[src/rtl/prime_pkg.sv]
// Shared types and constants for the prime scan controller and its trial divider.
package prime_pkg;

    localparam int PRIME_W   = 11;
    localparam int PRIME_MIN = 2;

    typedef enum logic [2:0] {
        IDLE   = 3'd0,
        TEST   = 3'd1,
        RESULT = 3'd2,
        EMIT   = 3'd3,
        DONE   = 3'd4
    } scan_state_t;

endpackage

[src/rtl/prime_trial_div.sv]
// Iterative trial divider: holds divisor d, steps it by one per cycle until
// d*d exceeds n (prime) or d divides n (composite).
import prime_pkg::*;

module prime_trial_div #(
    parameter int W = PRIME_W
) (
    input  logic         clk,
    input  logic         rst,
    input  logic         load,
    input  logic [W-1:0] n,
    output logic         verdictValid,
    output logic         isPrime
);

    logic [W-1:0]   d_r;
    logic [2*W-1:0] sq_s;
    logic [W-1:0]   rem_s;

    // d never drops below PRIME_MIN, so the modulo never sees a zero divisor
    assign sq_s         = {{W{1'b0}}, d_r} * {{W{1'b0}}, d_r};
    assign rem_s        = n % d_r;
    assign isPrime      = (sq_s > {{W{1'b0}}, n});
    assign verdictValid = isPrime || (rem_s == {W{1'b0}});

    // Divisor register: restart on load, advance until a verdict is reached
    always_ff @(posedge clk) begin
        if (rst) begin
            d_r <= W'(PRIME_MIN);
        end else if (load) begin
            d_r <= W'(PRIME_MIN);
        end else if (!verdictValid) begin
            d_r <= d_r + W'(1);
        end
    end

endmodule

[src/rtl/prime_scan_ctrl.sv]
// Scans candidates 2..numMax by trial division, counting primes.
// Optional prime output stream enabled by defining PRIME_SCAN_STREAM_EN.
import prime_pkg::*;

module prime_scan_ctrl #(
    parameter int W = PRIME_W
) (
    input  logic         clk,
    input  logic         rst,
    input  logic         start,
    input  logic [W-1:0] numMax,
    output logic         busy,
    output logic         done,
    output logic [W-1:0] numberChecked,
    output logic         prime,
    output logic [W-1:0] numberOfPrimes,
    output logic [W-1:0] lastPrime,
    output logic         primeValid,
    input  logic         primeReady,
    output logic [W-1:0] primeOut
);

    scan_state_t  state_r, state_nx_s;
    logic [W-1:0] n_r;
    logic [W-1:0] max_r;
    logic         verdict_r;
    logic         load_s;
    logic         advance_s;
    logic         last_s;
    logic         verdict_valid_s;
    logic         is_prime_s;

    prime_trial_div #(.W(W)) u_div (
        .clk          (clk),
        .rst          (rst),
        .load         (load_s),
        .n            (n_r),
        .verdictValid (verdict_valid_s),
        .isPrime      (is_prime_s)
    );

    assign last_s    = (n_r == max_r);
    assign advance_s = load_s && (state_r != IDLE);

    // Next-state and divisor-load decode
    always_comb begin
        state_nx_s = state_r;
        load_s     = 1'b0;
        case (state_r)
            IDLE: begin
                if (start) begin
                    load_s = 1'b1;
                    if (numMax < W'(PRIME_MIN)) begin
                        state_nx_s = DONE;
                    end else begin
                        state_nx_s = TEST;
                    end
                end else begin
                    state_nx_s = IDLE;
                end
            end
            TEST: begin
                if (verdict_valid_s) begin
                    state_nx_s = RESULT;
                end else begin
                    state_nx_s = TEST;
                end
            end
            RESULT: begin
`ifdef PRIME_SCAN_STREAM_EN
                if (verdict_r) begin
                    state_nx_s = EMIT;
                end else if (last_s) begin
                    state_nx_s = DONE;
                end else begin
                    state_nx_s = TEST;
                    load_s     = 1'b1;
                end
`else
                if (last_s) begin
                    state_nx_s = DONE;
                end else begin
                    state_nx_s = TEST;
                    load_s     = 1'b1;
                end
`endif
            end
`ifdef PRIME_SCAN_STREAM_EN
            EMIT: begin
                if (!(primeValid && primeReady)) begin
                    state_nx_s = EMIT;
                end else if (last_s) begin
                    state_nx_s = DONE;
                end else begin
                    state_nx_s = TEST;
                    load_s     = 1'b1;
                end
            end
`endif
            DONE:    state_nx_s = IDLE;
            default: state_nx_s = IDLE;
        endcase
    end

    // State, candidate and result registers
    always_ff @(posedge clk) begin
        if (rst) begin
            state_r        <= IDLE;
            n_r            <= '0;
            max_r          <= '0;
            verdict_r      <= 1'b0;
            busy           <= 1'b0;
            done           <= 1'b0;
            numberChecked  <= '0;
            prime          <= 1'b0;
            numberOfPrimes <= '0;
            lastPrime      <= '0;
        end else begin
            state_r <= state_nx_s;
            busy    <= (state_nx_s == TEST) || (state_nx_s == RESULT) || (state_nx_s == EMIT);
            done    <= (state_nx_s == DONE);
            case (state_r)
                IDLE: begin
                    if (start) begin
                        max_r          <= numMax;
                        n_r            <= W'(PRIME_MIN);
                        numberChecked  <= '0;
                        prime          <= 1'b0;
                        numberOfPrimes <= '0;
                        lastPrime      <= '0;
                    end
                end
                TEST: begin
                    if (verdict_valid_s) begin
                        verdict_r <= is_prime_s;
                    end
                end
                RESULT: begin
                    numberChecked <= n_r;
                    prime         <= verdict_r;
                    if (verdict_r) begin
                        numberOfPrimes <= numberOfPrimes + W'(1);
                        lastPrime      <= n_r;
                    end
                    if (advance_s) begin
                        n_r <= n_r + W'(1);
                    end
                end
                EMIT: begin
                    if (advance_s) begin
                        n_r <= n_r + W'(1);
                    end
                end
                default: begin
                end
            endcase
        end
    end

`ifdef PRIME_SCAN_STREAM_EN
    // Stream registers: offer the prime held in n while in EMIT
    always_ff @(posedge clk) begin
        if (rst) begin
            primeValid <= 1'b0;
            primeOut   <= '0;
        end else begin
            primeValid <= (state_nx_s == EMIT);
            primeOut   <= (state_nx_s == EMIT) ? n_r : '0;
        end
    end
`else
    logic unused_ready_s;
    assign unused_ready_s = primeReady;
    assign primeValid     = 1'b0;
    assign primeOut       = '0;
`endif

endmodule

[config.mk]
export PLATFORM = ihp-sg13g2
export DESIGN_NAME = prime_scan_ctrl
export DESIGN_NICKNAME = d
export VERILOG_FILES = /design/src/rtl/prime_pkg.sv /design/src/rtl/prime_trial_div.sv /design/src/rtl/prime_scan_ctrl.sv
export SDC_FILE = /design/constraint.sdc
export NUM_CORES = 1
export LEC_CHECK = 0
export BUFFER_PORTS_ARGS = -buffer_cell sg13g2_buf_2
export CORE_AREA = 25 25 237 240
export DETAILED_ROUTE_END_ITERATION = 8
export DIE_AREA = 0 0 262 265
export GPL_TIMING_DRIVEN = 0
export PLACE_DENSITY = 0.71
export SLEW_MARGIN = 30
export SYNTH_ARGS = -nofsm -noshare
export SYNTH_HDL_FRONTEND = slang
export SYNTH_HIERARCHICAL = 1
export SYNTH_SLANG_ARGS = --single-unit
[constraint.sdc]
create_clock -name clk -period 23.1 [get_ports clk]
set_input_delay 1.155 -clock clk [delete_from_list [all_inputs] [get_ports clk]]
set_output_delay 1.155 -clock clk [all_outputs]
set_load 0.05 [all_outputs]
# ---- After elaboration in Yosys (flattened, before gate mapping)
# Index checks and enable logic that the tools add are counted.
dict set report op_classes {
  order_cmp 2
  n_mul 1
  bitwise 0
  n_mux 19
  reduce_logical 16
  div_mod_pow 1
  n_addsub 3
  eq_ne 11
  shift 0
}
# op count
set op_table {}
lappend op_table {{case mux 11 bit (2 select lines)} 4}
lappend op_table {{two-way mux 11 bit} 5}
lappend op_table {{adder 11 x 1 -> 11 bit (second input constant)} 3}
lappend op_table {{greater-than comparator 22 x 11 -> 1 bit} 1}
lappend op_table {{multiplier 11 x 11 -> 22 bit} 1}
lappend op_table {{== test 3 x 2 -> 1 bit (second input constant)} 4}
lappend op_table {{== test 11 bit} 1}
lappend op_table {{logical NOT 11 bit} 1}
lappend op_table {{< comparator 11 x 2 -> 1 bit (second input constant)} 1}
lappend op_table {{modulo 11 x 11 -> 11 bit} 1}
lappend op_table {{two-way mux 3 bit} 3}
lappend op_table {{case mux 3 bit (3 select lines)} 1}
lappend op_table {{== test 3 x 1 -> 1 bit (second input constant)} 2}
lappend op_table {{AND reduction 2 bit} 3}
lappend op_table {{AND reduction 3 bit} 2}
lappend op_table {{inequality test 2 bit (second input constant)} 2}
lappend op_table {{case mux 1 bit (2 select lines)} 2}
lappend op_table {{nonzero test 2 bit} 2}
lappend op_table {{OR reduction 2 bit} 2}
lappend op_table {{== test 3 bit (second input constant)} 1}
lappend op_table {{logical NOT 3 bit} 1}
lappend op_table {{logical OR 1 bit} 3}
lappend op_table {{two-way mux 1 bit} 3}
lappend op_table {{nonzero test 3 bit} 1}
lappend op_table {{other kinds (3)} 3}
dict set report totals {
  latchBits 0
  mem_count 0
  romBits 0
  wordCells 64
  in_bits 15
  register_bits 73
  mem_bits_rw 0
  out_inout_bits 48
}

# ---- Logic depth before layout (Yosys ltp)
# Gate-level depths: netlist of run 1.
dict set report logic_depth {
  word_depth 8
  mapped_depth 99
  mapped_depth_nobuf 70
}

# ---- Hierarchy
# Netlist of run 1, hierarchy kept.
# mod seq_area_each_um2 instances cells_each area_each_um2
set by_module_without_submodules {}
lappend by_module_without_submodules {prime_trial_div 538.9 1 1736 18752.0}
lappend by_module_without_submodules {prime_scan_ctrl 2988.3 1 335 5549.8}

# ---- Worst setup path before layout of run 1
# No wires, ideal clock.
dict set report synth_path {
  kind {register to register}
  start {reg u_div.d_r[2]}
  end {reg verdict_r}
  required_time_ps 22974
  path_slack_ps 13007
  period_less_slack_ps 10093
  arrival_time_ps 9967
  path_stages_with_launch 92
  setup_time_ps 126
  n_path_buf 21
  cell_sequence {dfrbpq_1 buf_4 and2_1 buf_2 xnor2_1 mux2_1 a22oi_1 buf_1 xnor2_1 xnor2_1 a22oi_1 buf_1 buf_1 nand2_1 nand3_1 a21o_1 buf_2 or4_1 [56 not listed] o21ai_1 a21o_1 a21oi_2 nor2_1 buf_2 a221oi_1 xnor2_1 o21ai_1 a221oi_1 xnor2_1 mux2_1 o21ai_1 nand4_1 buf_4 nand3_1 nand2_1 nand2_1 a21oi_1}
}
dict set report synth_between {
  elab_chain_len 4
  elab_cells_between_ends 6
  cone_classes {mul: 1; div: 1; order compare: 1; reduce/logical: 3}
}
# element line_no
set synth_lines {}
lappend synth_lines {{from (decl)} prime_trial_div.sv:16} ;# logic [W-1:0] d_r;
lappend synth_lines {{from (signal assigned)} prime_trial_div.sv:29} ;# d_r <= W'(PRIME_MIN);
lappend synth_lines {{from (signal assigned)} prime_trial_div.sv:31} ;# d_r <= W'(PRIME_MIN);
lappend synth_lines {{from (signal assigned)} prime_trial_div.sv:33} ;# d_r <= d_r + W'(1);
lappend synth_lines {{modulo 11 x 11 -> 11 bit / multiplier 11 x 11 -> 22 bit (equally long branches)} {prime_trial_div.sv:22, prime_trial_div.sv:21}}
lappend synth_lines {{logical NOT 11 bit / greater-than comparator 22 x 11 -> 1 bit (equally long branches)} {prime_trial_div.sv:24, prime_trial_div.sv:23}}
lappend synth_lines {{logical OR 1 bit (*)} prime_trial_div.sv:24} ;# assign verdictValid = isPrime || (rem_s == {W{1'b0}});
lappend synth_lines {{named net verdict_valid_s} prime_scan_ctrl.sv:30} ;# logic verdict_valid_s;
lappend synth_lines {{AND reduction 2 bit (no line) (*)} -}
lappend synth_lines {{to (signal assigned)} prime_scan_ctrl.sv:135} ;# verdict_r <= is_prime_s;
lappend synth_lines {{to (decl)} prime_scan_ctrl.sv:26} ;# logic verdict_r;
# The timed path passes the listed nets; every way through them passes the cells marked *.
# A chain may end at the register's enable or synchronous reset.

# ---- Worst setup path after layout of run 1
dict set report layout_path {
  start {reg u_div.d_r[4]}
  end {reg verdict_r}
}
# Same word-level chain as after synthesis.

==> results of run 1 <==
sequential cells by signal (all words and copies together), names as in the netlist:
register,flops
prime,1
busy,1
lastPrime,11
n_r,11
numberChecked,11
numberOfPrimes,11
u_div/d_r,11
verdict_r,1
state_r,2
done,1
max_r,11
cell type report:
type | instances | area [um^2] | area share (%)
plain buffers | 270 | 3270 | 12.1
clock buffers | 17 | 749 | 2.78
repair buffers | 168 | 1310 | 4.85
flip-flops and latches | 72 | 3530 | 13.1
inverters | 50 | 288 | 1.07
tie cells | 84 | 610 | 2.26
multi-input cells | 1676 | 17200 | 63.7
clock inverters | 8 | 43.5 | 0.161
worst paths after layout:
path / from / depth (start not counted) / slack [ps] / to
worst max register to register: u_div/d_r[4]$_SDFFE_PP0N_ / 98 / 9280 / verdict_r$_SDFFE_PP0P_
worst min-delay path: lastPrime[2]$_SDFFE_PP0P_ / 2 / 300 / lastPrime[2]$_SDFFE_PP0P_
worst max-delay path: u_div/d_r[4]$_SDFFE_PP0N_ / 98 / 9280 / verdict_r$_SDFFE_PP0P_
worst min register to register: lastPrime[2]$_SDFFE_PP0P_ / 2 / 300 / lastPrime[2]$_SDFFE_PP0P_
power by group through the flow:
stage	combinational [mW]	clock, mW	sequential, mW
2_1_floorplan	0.0190	0	0.175
3_3_place_gp	0.0252	0	0.174
3_5_place_dp	0.0275	0	0.174
4_1_cts	0.0277	0.157	0.173
5_1_grt	0.0311	0.163	0.173
6_report	0.0286	0.155	0.173
metal layers:
metal	GRT usage (%)	part of all wire [%]
Metal3	18.2	42
Metal4	1.34	9.0
Metal5	0	0.19
Metal2	29.3	48
worst max-delay path: cells and delay by family, from the launching register on:
kind / cells / cell delay, ps
XOR/XNOR: 6 / 1220
flip-flops: 1 / 170
AND/OR/NAND/NOR: 23 / 2800
buffers and inverters: 33 / 4470
AO/OA/AOI/OAI: 34 / 4730
multiplexers: 2 / 280
stage by stage:
step	cells	instance area, um^2	power (mW)	util (%)	worst slack [ps]
6_report	2345	27000	0.356	60.4	9280
5_1_grt	2345	27000	0.366	60.4	8250
4_1_cts	2345	27000	0.357	60.4	9380
3_5_place_dp	2320	26200	0.202	58.6	9470
3_3_place_gp	2201	25300	0.200	56.7	11230
2_1_floorplan	2152	24900	0.194	-	13010
cells in the final DEF, fill, tap and decap left out, types with 75 or more instances in the layout:
cell / Yosys / final
a21oi_1: 154 / 154
and2_1: 75 / 75
buf_1: 103 / 222
buf_2: 49 / 98
buf_4: 80 / 80
nand2_1: 236 / 236
nand3_1: 107 / 107
nor2_1: 164 / 164
o21ai_1: 169 / 169
xnor2_1: 138 / 138
kinds of logic after synthesis:
kind of cell           after synthesis  share of synthesized area [%]
buffers and inverters              320                           14.6
AO/OA/AOI/OAI                      501                           21.5
flip-flops                          72                           14.5
XOR/XNOR                           189                           11.3
multiplexers                        40                           2.99
AND/OR/NAND/NOR                    946                           35.0
other                                3                         0.0896
==> run_results.csv, run 1 <==
group,metric,value,unit
status,status,"complete, but fails checks",
status,violations,"max-fanout violations",
clock_tree,path_clk_slew,30,ps
timing,slew_violations,0,
timing,timing_hold_violations_final,0,
final_layout,nets,2354,
yosys,yosys.area.top_type,"dfrbpq_1",
timing,fin_crit,13820,ps
routing,viasPerCell,6.58,
worst_setup_path,cp.required,23270,ps
pwr,p_sw,69.6,uW
clock_tree,clk_latency,310,ps
routing,route.detailed.drc,0,
worst_setup_path,cp_slowest_cell,"a221oi_1",
worst_setup_path,arrival,13990,ps
die,die_w,262,um
pwr,cell_internal_pwr,286,uW
pwr,peakVddDrop,1.78,mV
global_routing,grt_use_total,11.8,%
placement,gp_congestion,0.554,
routing,wl_metal3,27.0,mm
routing,wirelength,63.6,mm
clock_tree,cts-htree-levels,4,
global_routing,grt_remaining_overflow,0,
final_layout,drive_gt1_share,12.7,%
timing,whs,295,ps
final_layout,num-fill-cells,2611,
yosys,ys.flop_type,"dfrbpq_1",
yosys,ys_warn_count,4,
die,die_area,69400,um^2
timing,max_slew_margin,78.1,%
clock_tree,cts_setup_buffers,0,
pwr,pwr-share-seq,48.4,%
yosys,synthMostInstantiatedCell,"nand2_1",
timing,rsz0062_at_grt,"false",
routing,vias,15435,
clock_tree,cts_root_buf,"buf_8",
pwr,p_leak,1240,nW
clock_tree,cts-resized-gates,0,
die,core_area,44700,um^2
clock_tree,clockBufferDepth,2,
timing,fin_setup_tns,0,ps
yosys,synth_area,24300,um^2
global_routing,antenna_found_initial,0,
flow_run,drv_cap,0,
timing,setup_viol,0,
routing,wl_metal4,5.71,mm
clock_tree,clock_sinks,72,
placement,place_hpwl,52.6,mm
yosys,synth_area_per_cell,11.7,um^2
final_layout,diodes,0,
placement,portBuffers,49,
die,ios,63,
die,die_h,265,um
pwr,p_comb_share,8.0,%
pwr,p_sw_share,19.5,%
min_path,min_path_type,"reg -> reg",
global_routing,grt_pass1_wl,98.0,mm
yosys,ys_seq_area_share,14.5,%
timing,max_freq,72.3,MHz
yosys,synthTopCellsByArea,"dfrbpq_1, xnor2_1, nand2_1",
worst_setup_path,critPathKind,"reg -> reg",
yosys,synth_commonest_cells,"nand2_1, o21ai_1, nor2_1, a21oi_1, xnor2_1",
routing,ant_nets,0,
die,num_tap_cells,0,
clock_tree,cts_tree,"built",
worst_setup_path,cp_slowest_stage_delay,310,ps
timing,clock-skew-final,24.7,ps
final_layout,area_delta_synth_final,11.1,%
clock_tree,cts_hold_buf,0,
pwr,p_clk_share,43.6,%
timing,worst_slew_pin_slew,549,ps
routing,firstDrtPassIters,5,
routing,wl_per_cell,27.1,um
yosys,yosysTopAreaCellShare,14.5,%
global_routing,grt_start_max_net_pins,17,
die,start_util,54.4,%
global_routing,grt_pass1_vias,14773,
worst_setup_path,crit_fanout,8,
routing,drt_iter0_drc,1353,
clock_tree,cts_buffers,17,
pwr,p_per_area,13.2,nW/um^2
timing,fin_crit_sh,59.8,%
die,rows,56,
yosys,synth_seq_cells,72,
worst_setup_path,cpMostUsedCell,"buf_4",
yosys,postSynthCellCount,2071,
yosys,ys_types,41,
worst_setup_path,end_kind,"flip-flop",
worst_setup_path,cp-start-kind,"flip-flop",
routing,wl_metal2,30.8,mm
timing,drv_fanout,1,
No activity file was read; power rests on OpenSTA's default activity.
==> run 2, diff against run 1 <==
--- a/config.mk
+++ b/config.mk
@@ -10,7 +10,7 @@
 export DETAILED_ROUTE_END_ITERATION = 8
 export DIE_AREA = 0 0 262 265
 export GPL_TIMING_DRIVEN = 0
-export PLACE_DENSITY = 0.71
+export PLACE_DENSITY = 0.74
 export SLEW_MARGIN = 30
 export SYNTH_ARGS = -nofsm -noshare
 export SYNTH_HDL_FRONTEND = slang
==> constraint.sdc (replaced) <==
create_clock -name clk -period 12 [get_ports clk]
set_input_delay 0.6 -clock clk [delete_from_list [all_inputs] [get_ports clk]]
set_output_delay 0.6 -clock clk [all_outputs]
set_load 0.05 [all_outputs]
==> run 2 against run 1 <==
Compared with the run above: the flow still finishes with violations (max-fanout violations); core utilization up 6.9 points; largest power group unchanged; clock power up 88%; highest routed layer unchanged; sequential power up 92%; largest cell class unchanged; cell area grew 11%; total power is 90% higher; worst setup slack worse by 8900 ps; sequential share of layout area decreased by 1.3 points; final cell count increased by 8.8%.
==> run_results.csv, run 2 (synthesis results as in run 1) <==
group,metric,value,unit
final_layout,fin_util,67.2,%
final_layout,drive_gt1_share,17.7,%
die,die_w,262,um
min_path,hold_path.startpoint,"lastPrime[1]$_SDFFE_PP0P_",
die,num_tap_cells,0,
worst_setup_path,cp.required,12160,ps
routing,ant_nets,0,
die,die_area,69400,um^2
clock_tree,cts_hold_buf,0,
global_routing,antenna_found_initial,0,
final_layout,finalNonFillerCells,2551,
flow_run,drv_cap,0,
worst_setup_path,ff2ff_path_depth,99,
min_path,min_path_type,"reg -> reg",
worst_setup_path,timing.rr.end,"state_r[0]$_SDFF_PP0_",
clock_tree,clk_latency,300,ps
placement,placed_area,26200,um^2
status,status,"complete, but fails checks",
global_routing,grt_remaining_overflow,0,
global_routing,grt_pass1_wl,99.3,mm
routing,wl_metal3,28.3,mm
routing,firstDrtPassIters,5,
timing,setup_viol,0,
die,rows,56,
final_layout,finalInstanceArea,30100,um^2
routing,vias,16884,
routing,viasPerCell,6.62,
timing,max_freq,85.9,MHz
timing,worst_slew_pin_slew,666,ps
worst_setup_path,crit_fanout,7,
worst_setup_path,rrSetupSlack,360,ps
timing,max_slew_margin,73.5,%
clock_tree,cts_tree,"built",
pwr,peakVddDrop,3.24,mV
min_path,min_to,"lastPrime[1]$_SDFFE_PP0P_",
routing,drt_iter0_drc,1429,
final_layout,final_common_cell,"buf_1",
worst_setup_path,arrival,11800,ps
global_routing,grt_pass1_vias,15214,
min_path,hold-path-cell-count,2,
final_layout,area_delta_synth_final,23.7,%
routing,wirelength,69.3,mm
clock_tree,clockBufferDepth,2,
worst_setup_path,critPathKind,"reg -> reg",
worst_setup_path,cpMostUsedCell,"o21ai_1",
pwr,power,678,uW
global_routing,grt_start_max_net_pins,17,
timing,drv_fanout,1,
placement,portBuffers,49,
timing,slew_violations,0,
pwr,p_leak,1130,nW
final_layout,final_cell_mix,"buf_1, nand2_1, o21ai_1, nor2_1, a21oi_1",
worst_setup_path,path_delay_family,"compound AO/OA/AOI/OAI gates",
clock_tree,cts-htree-levels,4,
timing,clock-skew-final,9.02,ps
die,die_h,265,um
clock_tree,clock_sinks,72,
clock_tree,cts_buffers,17,
clock_tree,path_clk_slew,30,ps
routing,wl_per_cell,27.2,um
placement,gp_congestion,0.531,
global_routing,grt_use_total,11.9,%
status,violations,"max-fanout violations",
clock_tree,cts_root_buf,"buf_8",
worst_setup_path,r2r_start,"u_div/d_r[2]$_SDFFE_PP0N_",
worst_setup_path,cp_num_buf_inv,31,
placement,place_hpwl,52.0,mm
final_layout,diodes,0,
routing,wl_metal2,32.4,mm
worst_setup_path,cp-start-kind,"flip-flop",
timing,fin_crit,11640,ps
timing,fin_crit_sh,97.0,%
die,ios,63,
die,core_area,44700,um^2
placement,placed_cells,2320,
timing,rsz0062_at_grt,"true",
pwr,p_per_area,22.6,nW/um^2
worst_setup_path,cp_slowest_stage_delay,190,ps
routing,wl_metal4,8.22,mm
routing,route.detailed.drc,0,
worst_setup_path,end_kind,"flip-flop",
timing,timing_hold_violations_final,0,
final_layout,nets,2560,
worst_setup_path,cp_slowest_cell,"dfrbpq_2",
die,start_util,54.4,%
-- run 2: per-layer routing --
layer   global-route usage (%)  share of wire [%]  vias to the layer above
Metal4                    1.28                 12                       55
Metal5                       0               0.57                        -
Metal1                       -                  -                     8045
Metal2                    29.0                 47                     7603
Metal3                    18.5                 41                     1181
-- run 2: layout make-up --
class	count	area, um^2
multi-input cells	1676	17500
clock inverters	8	43.5
repair buffers	395	3970
inverters	50	294
clock buffers	17	749
flip-flops and latches	72	3540
tie cells	84	610
fillers	2344	14600
plain buffers	249	3370
-- run 2: what timing repair did --
item                       in CTS  in global routing
resized for setup              50                234
setup endpoints to repair       9                  9
pin swaps                      26                180
setup buffers                  44                186
gates cloned                    0                  0
-- run 2: worst max path at each step --
stage               depth (start not counted)                       from  slack, ps                endpoint
global route                               97  u_div/d_r[2]$_SDFFE_PP0N_       -370   state_r[0]$_SDFF_PP0_
CTS                                       103  u_div/d_r[5]$_SDFFE_PP0N_        0.2  verdict_r$_SDFFE_PP0P_
finish                                     99  u_div/d_r[2]$_SDFFE_PP0N_        360   state_r[0]$_SDFF_PP0_
global placement                           88  u_div/d_r[5]$_SDFFE_PP0N_        170  verdict_r$_SDFFE_PP0P_
detailed placement                         98  u_div/d_r[5]$_SDFFE_PP0N_      -1490  verdict_r$_SDFFE_PP0P_
floorplan                                  91  u_div/d_r[2]$_SDFFE_PP0N_       1910  verdict_r$_SDFFE_PP0P_
-- run 2: per-stage QoR --
| stage | setup TNS [ps] | hold slack (ps) | setup slack [ps] |
|---|---|---|---|
| after floorplan | 0 | 287 | 1910 |
| after global placement | 0 | 287 | 168 |
| after detailed placement | -11960 | 289 | -1490 |
| after CTS | 0 | 298 | 0.203 |
| after global routing | -2630 | 313 | -371 |
| final | 0 | 294 | 363 |
-- run 2: worst reg2reg max path, delay by kind of cell (launching register included) --
| family | cells | stage delay, ps |
|---|---|---|
| AND/OR/NAND/NOR | 22 | 2610 |
| AO/OA/AOI/OAI | 40 | 4570 |
| XOR/XNOR | 4 | 550 |
| flip-flops | 1 | 190 |
| multiplexers | 2 | 310 |
| buffers and inverters | 31 | 3280 |
-- run 2: power breakdown --
part / switching [mW] / internal (mW)
Sequential: 0.00213 / 0.330
Clock: 0.0889 / 0.201
Combinational: 0.0357 / 0.0186
==> run 3, diff against run 2 <==
--- a/config.mk
+++ b/config.mk
@@ -6,11 +6,10 @@
 export NUM_CORES = 1
 export LEC_CHECK = 0
 export BUFFER_PORTS_ARGS = -buffer_cell sg13g2_buf_2
-export CORE_AREA = 25 25 237 240
+export CORE_AREA = 25 25 273 276
 export DETAILED_ROUTE_END_ITERATION = 8
-export DIE_AREA = 0 0 262 265
+export DIE_AREA = 0 0 298 301
 export GPL_TIMING_DRIVEN = 0
-export PLACE_DENSITY = 0.74
 export SLEW_MARGIN = 30
 export SYNTH_ARGS = -nofsm -noshare
 export SYNTH_HDL_FRONTEND = slang
==> run 3 against run 2 <==
Compared with the run above: the run ends with max-fanout violations, negative setup slack unresolved; global-route usage fell by 2.6 points; hold slack improved by 6.5 ps; first-iteration DRC count fell by 18%; clock power rose by 1%; worst setup slack got worse by 520 ps; total power rose by 0.47%; combinational power fell by 1%; final cell count fell by 5.2%; register-to-register slack got worse by 520 ps; core utilization fell by 22 points.
==> run_results.csv, run 3 (synthesis results as in run 1) <==
group,metric,value,unit
die,rows,66,
timing,timing_hold_violations_final,0,
global_routing,grt_use_total,9.24,%
placement,placed_area,26200,um^2
final_layout,drive_gt1_share,15.8,%
final_layout,fin_util,45.3,%
timing,slew_violations,0,
worst_setup_path,crit_fanout,8,
pwr,cell_internal_pwr,550,uW
final_layout,nets,2428,
routing,vias,15824,
pwr,p_per_area,24.4,nW/um^2
routing,wl_per_cell,26.9,um
worst_setup_path,cp_slowest_cell,"a221oi_1",
die,die_h,301,um
min_path,min_path_type,"reg -> reg",
pwr,p_clk_share,43.3,%
final_layout,final_cell_mix,"buf_1, nand2_1, o21ai_1, nor2_1, a21oi_1",
timing,drv_fanout,1,
timing,max_slew_margin,77.7,%
clock_tree,cts-htree-levels,4,
placement,portBuffers,49,
clock_tree,clockBufferDepth,2,
worst_setup_path,cp.required,12160,ps
global_routing,use_metal2,23.2,%
die,die_w,298,um
global_routing,grt_remaining_overflow,0,
die,core_area,61700,um^2
timing,rsz0062_at_grt,"true",
clock_tree,cts_root_buf,"buf_8",
routing,ant_nets,0,
die,ios,63,
timing,fin_crit,12150,ps
timing,setup_slack,-153,ps
clock_tree,clock_sinks,72,
worst_setup_path,end_kind,"flip-flop",
routing,drt_iter0_drc,1175,
worst_setup_path,arrival,12310,ps
die,die_area,89700,um^2
final_layout,final_common_cell,"buf_1",
worst_setup_path,cp-start-kind,"flip-flop",
global_routing,metal3_usage,14.0,%
routing,route.detailed.drc,0,
routing,wl_metal3,27.7,mm
timing,setup_viol,9,
clock_tree,clk_latency,290,ps
timing,whs,301,ps
timing,worst_slew_pin_slew,559,ps
pwr,pwr-share-seq,48.8,%
global_routing,grt_pass1_vias,15142,
flow_run,drv_cap,0,
routing,wl_metal2,32.4,mm
final_layout,multi_input_area,17300,um^2
routing,viasPerCell,6.54,
clock_tree,cts_buffers,17,
status,status,"complete, but fails checks",
routing,wirelength,65.2,mm
routing,firstDrtPassIters,5,
worst_setup_path,cp_slowest_stage_delay,200,ps
global_routing,use_metal4,0.781,%
timing,max_freq,82.3,MHz
timing,fin_crit_sh,101,%
pwr,peakVddDrop,1.24,mV
die,start_util,39.4,%
global_routing,grt_start_max_net_pins,17,
final_layout,num-fill-cells,3978,
routing,wl_metal4,4.95,mm
global_routing,grt_pass1_wl,100,mm
timing,fin_setup_tns,-958,ps
worst_setup_path,cpMostUsedCell,"buf_4",
final_layout,finalInstanceArea,27900,um^2
worst_setup_path,cp_num_buf_inv,50,
clock_tree,path_clk_slew,30,ps
final_layout,ff_latch_area,3530,um^2
clock_tree,cts_tree,"built",
worst_setup_path,path_delay_family,"buffers and inverters",
pwr,p_sw_share,19.0,%
final_layout,area_delta_synth_final,14.9,%
pwr,p_sw,129,uW
final_layout,diodes,0,
pwr,p_leak,2240,nW
placement,place_hpwl,52.4,mm
worst_setup_path,critPathKind,"reg -> reg",
placement,gp_congestion,0.505,
pwr,power,681,uW
timing,clock-skew-final,7.10,ps
global_routing,antenna_found_initial,0,
global_routing,grt_busiest_layer,"Metal2",
status,violations,"max-fanout violations, negative setup slack",
pwr,p_comb_share,7.9,%
die,num_tap_cells,0,
[run 3: cell types whose count changed in the layout (fill, tap and decap cells not counted), sizes merged]
cell and delta:
buf -132
[run 3: power by group through the flow]
| stage | logic (mW) | clock network [mW] | registers (mW) |
|---|---|---|---|
| floorplan | 0.0363 | 0 | 0.336 |
| global placement | 0.0481 | 0 | 0.336 |
| detailed placement | 0.0520 | 0 | 0.335 |
| CTS | 0.0528 | 0.297 | 0.332 |
| global route | 0.0594 | 0.308 | 0.333 |
| finish | 0.0538 | 0.295 | 0.332 |
[run 3: worst reg2reg max path, delay by kind of cell (launching register included)]
family,cells,stage delay (ps)
mux,1,160
simple gates,20,1950
compound gates,37,3940
buf+inv,50,5150
flops,1,170
xor+xnor,4,620
[run 3: what timing repair did]
item | 4_1_cts | 5_1_grt
hold buffers | 0 | 0
endpoints found under the setup margin | 9 | 9
setup buffers | 74 | 4
pin swaps | 48 | 22
resized for setup | 83 | 15
[run 3: path summary, 6_finish.rpt]
check	from	endpoint	slack, ps	cells past startpoint
worst max-delay path	u_div/d_r[4]$_SDFFE_PP0N_	verdict_r$_SDFFE_PP0P_	-150	112
worst min-delay path	lastPrime[7]$_SDFFE_PP0P_	lastPrime[7]$_SDFFE_PP0P_	300	2
worst max register to register	u_div/d_r[4]$_SDFFE_PP0N_	verdict_r$_SDFFE_PP0P_	-150	112
worst min register to register	lastPrime[7]$_SDFFE_PP0P_	lastPrime[7]$_SDFFE_PP0P_	300	2
[run 3: stage by stage]
step | setup WS [ps] | std cells
final | -153 | 2419
after global placement | -143 | 2201
after global routing | -1080 | 2419
after detailed placement | -1830 | 2320
after CTS | 5.36 | 2416
after floorplan | 1910 | 2152
[run 3: per-layer routing]
layer,up-vias,share of wire [%]
Metal1,7763,-
Metal2,7370,50
Metal3,678,43
Metal4,13,7.6
Metal5,-,0.12
[run 3: final cells by class]
type | count | share of cell area (%)
sequential | 72 | 12.6
multi-input combinational | 1676 | 61.9
inverter | 50 | 1.04
clock inverter | 8 | 0.156
buffer | 266 | 11.8
timing repair buffer | 246 | 7.60
tie | 84 | 2.18
clock buffer | 17 | 2.68
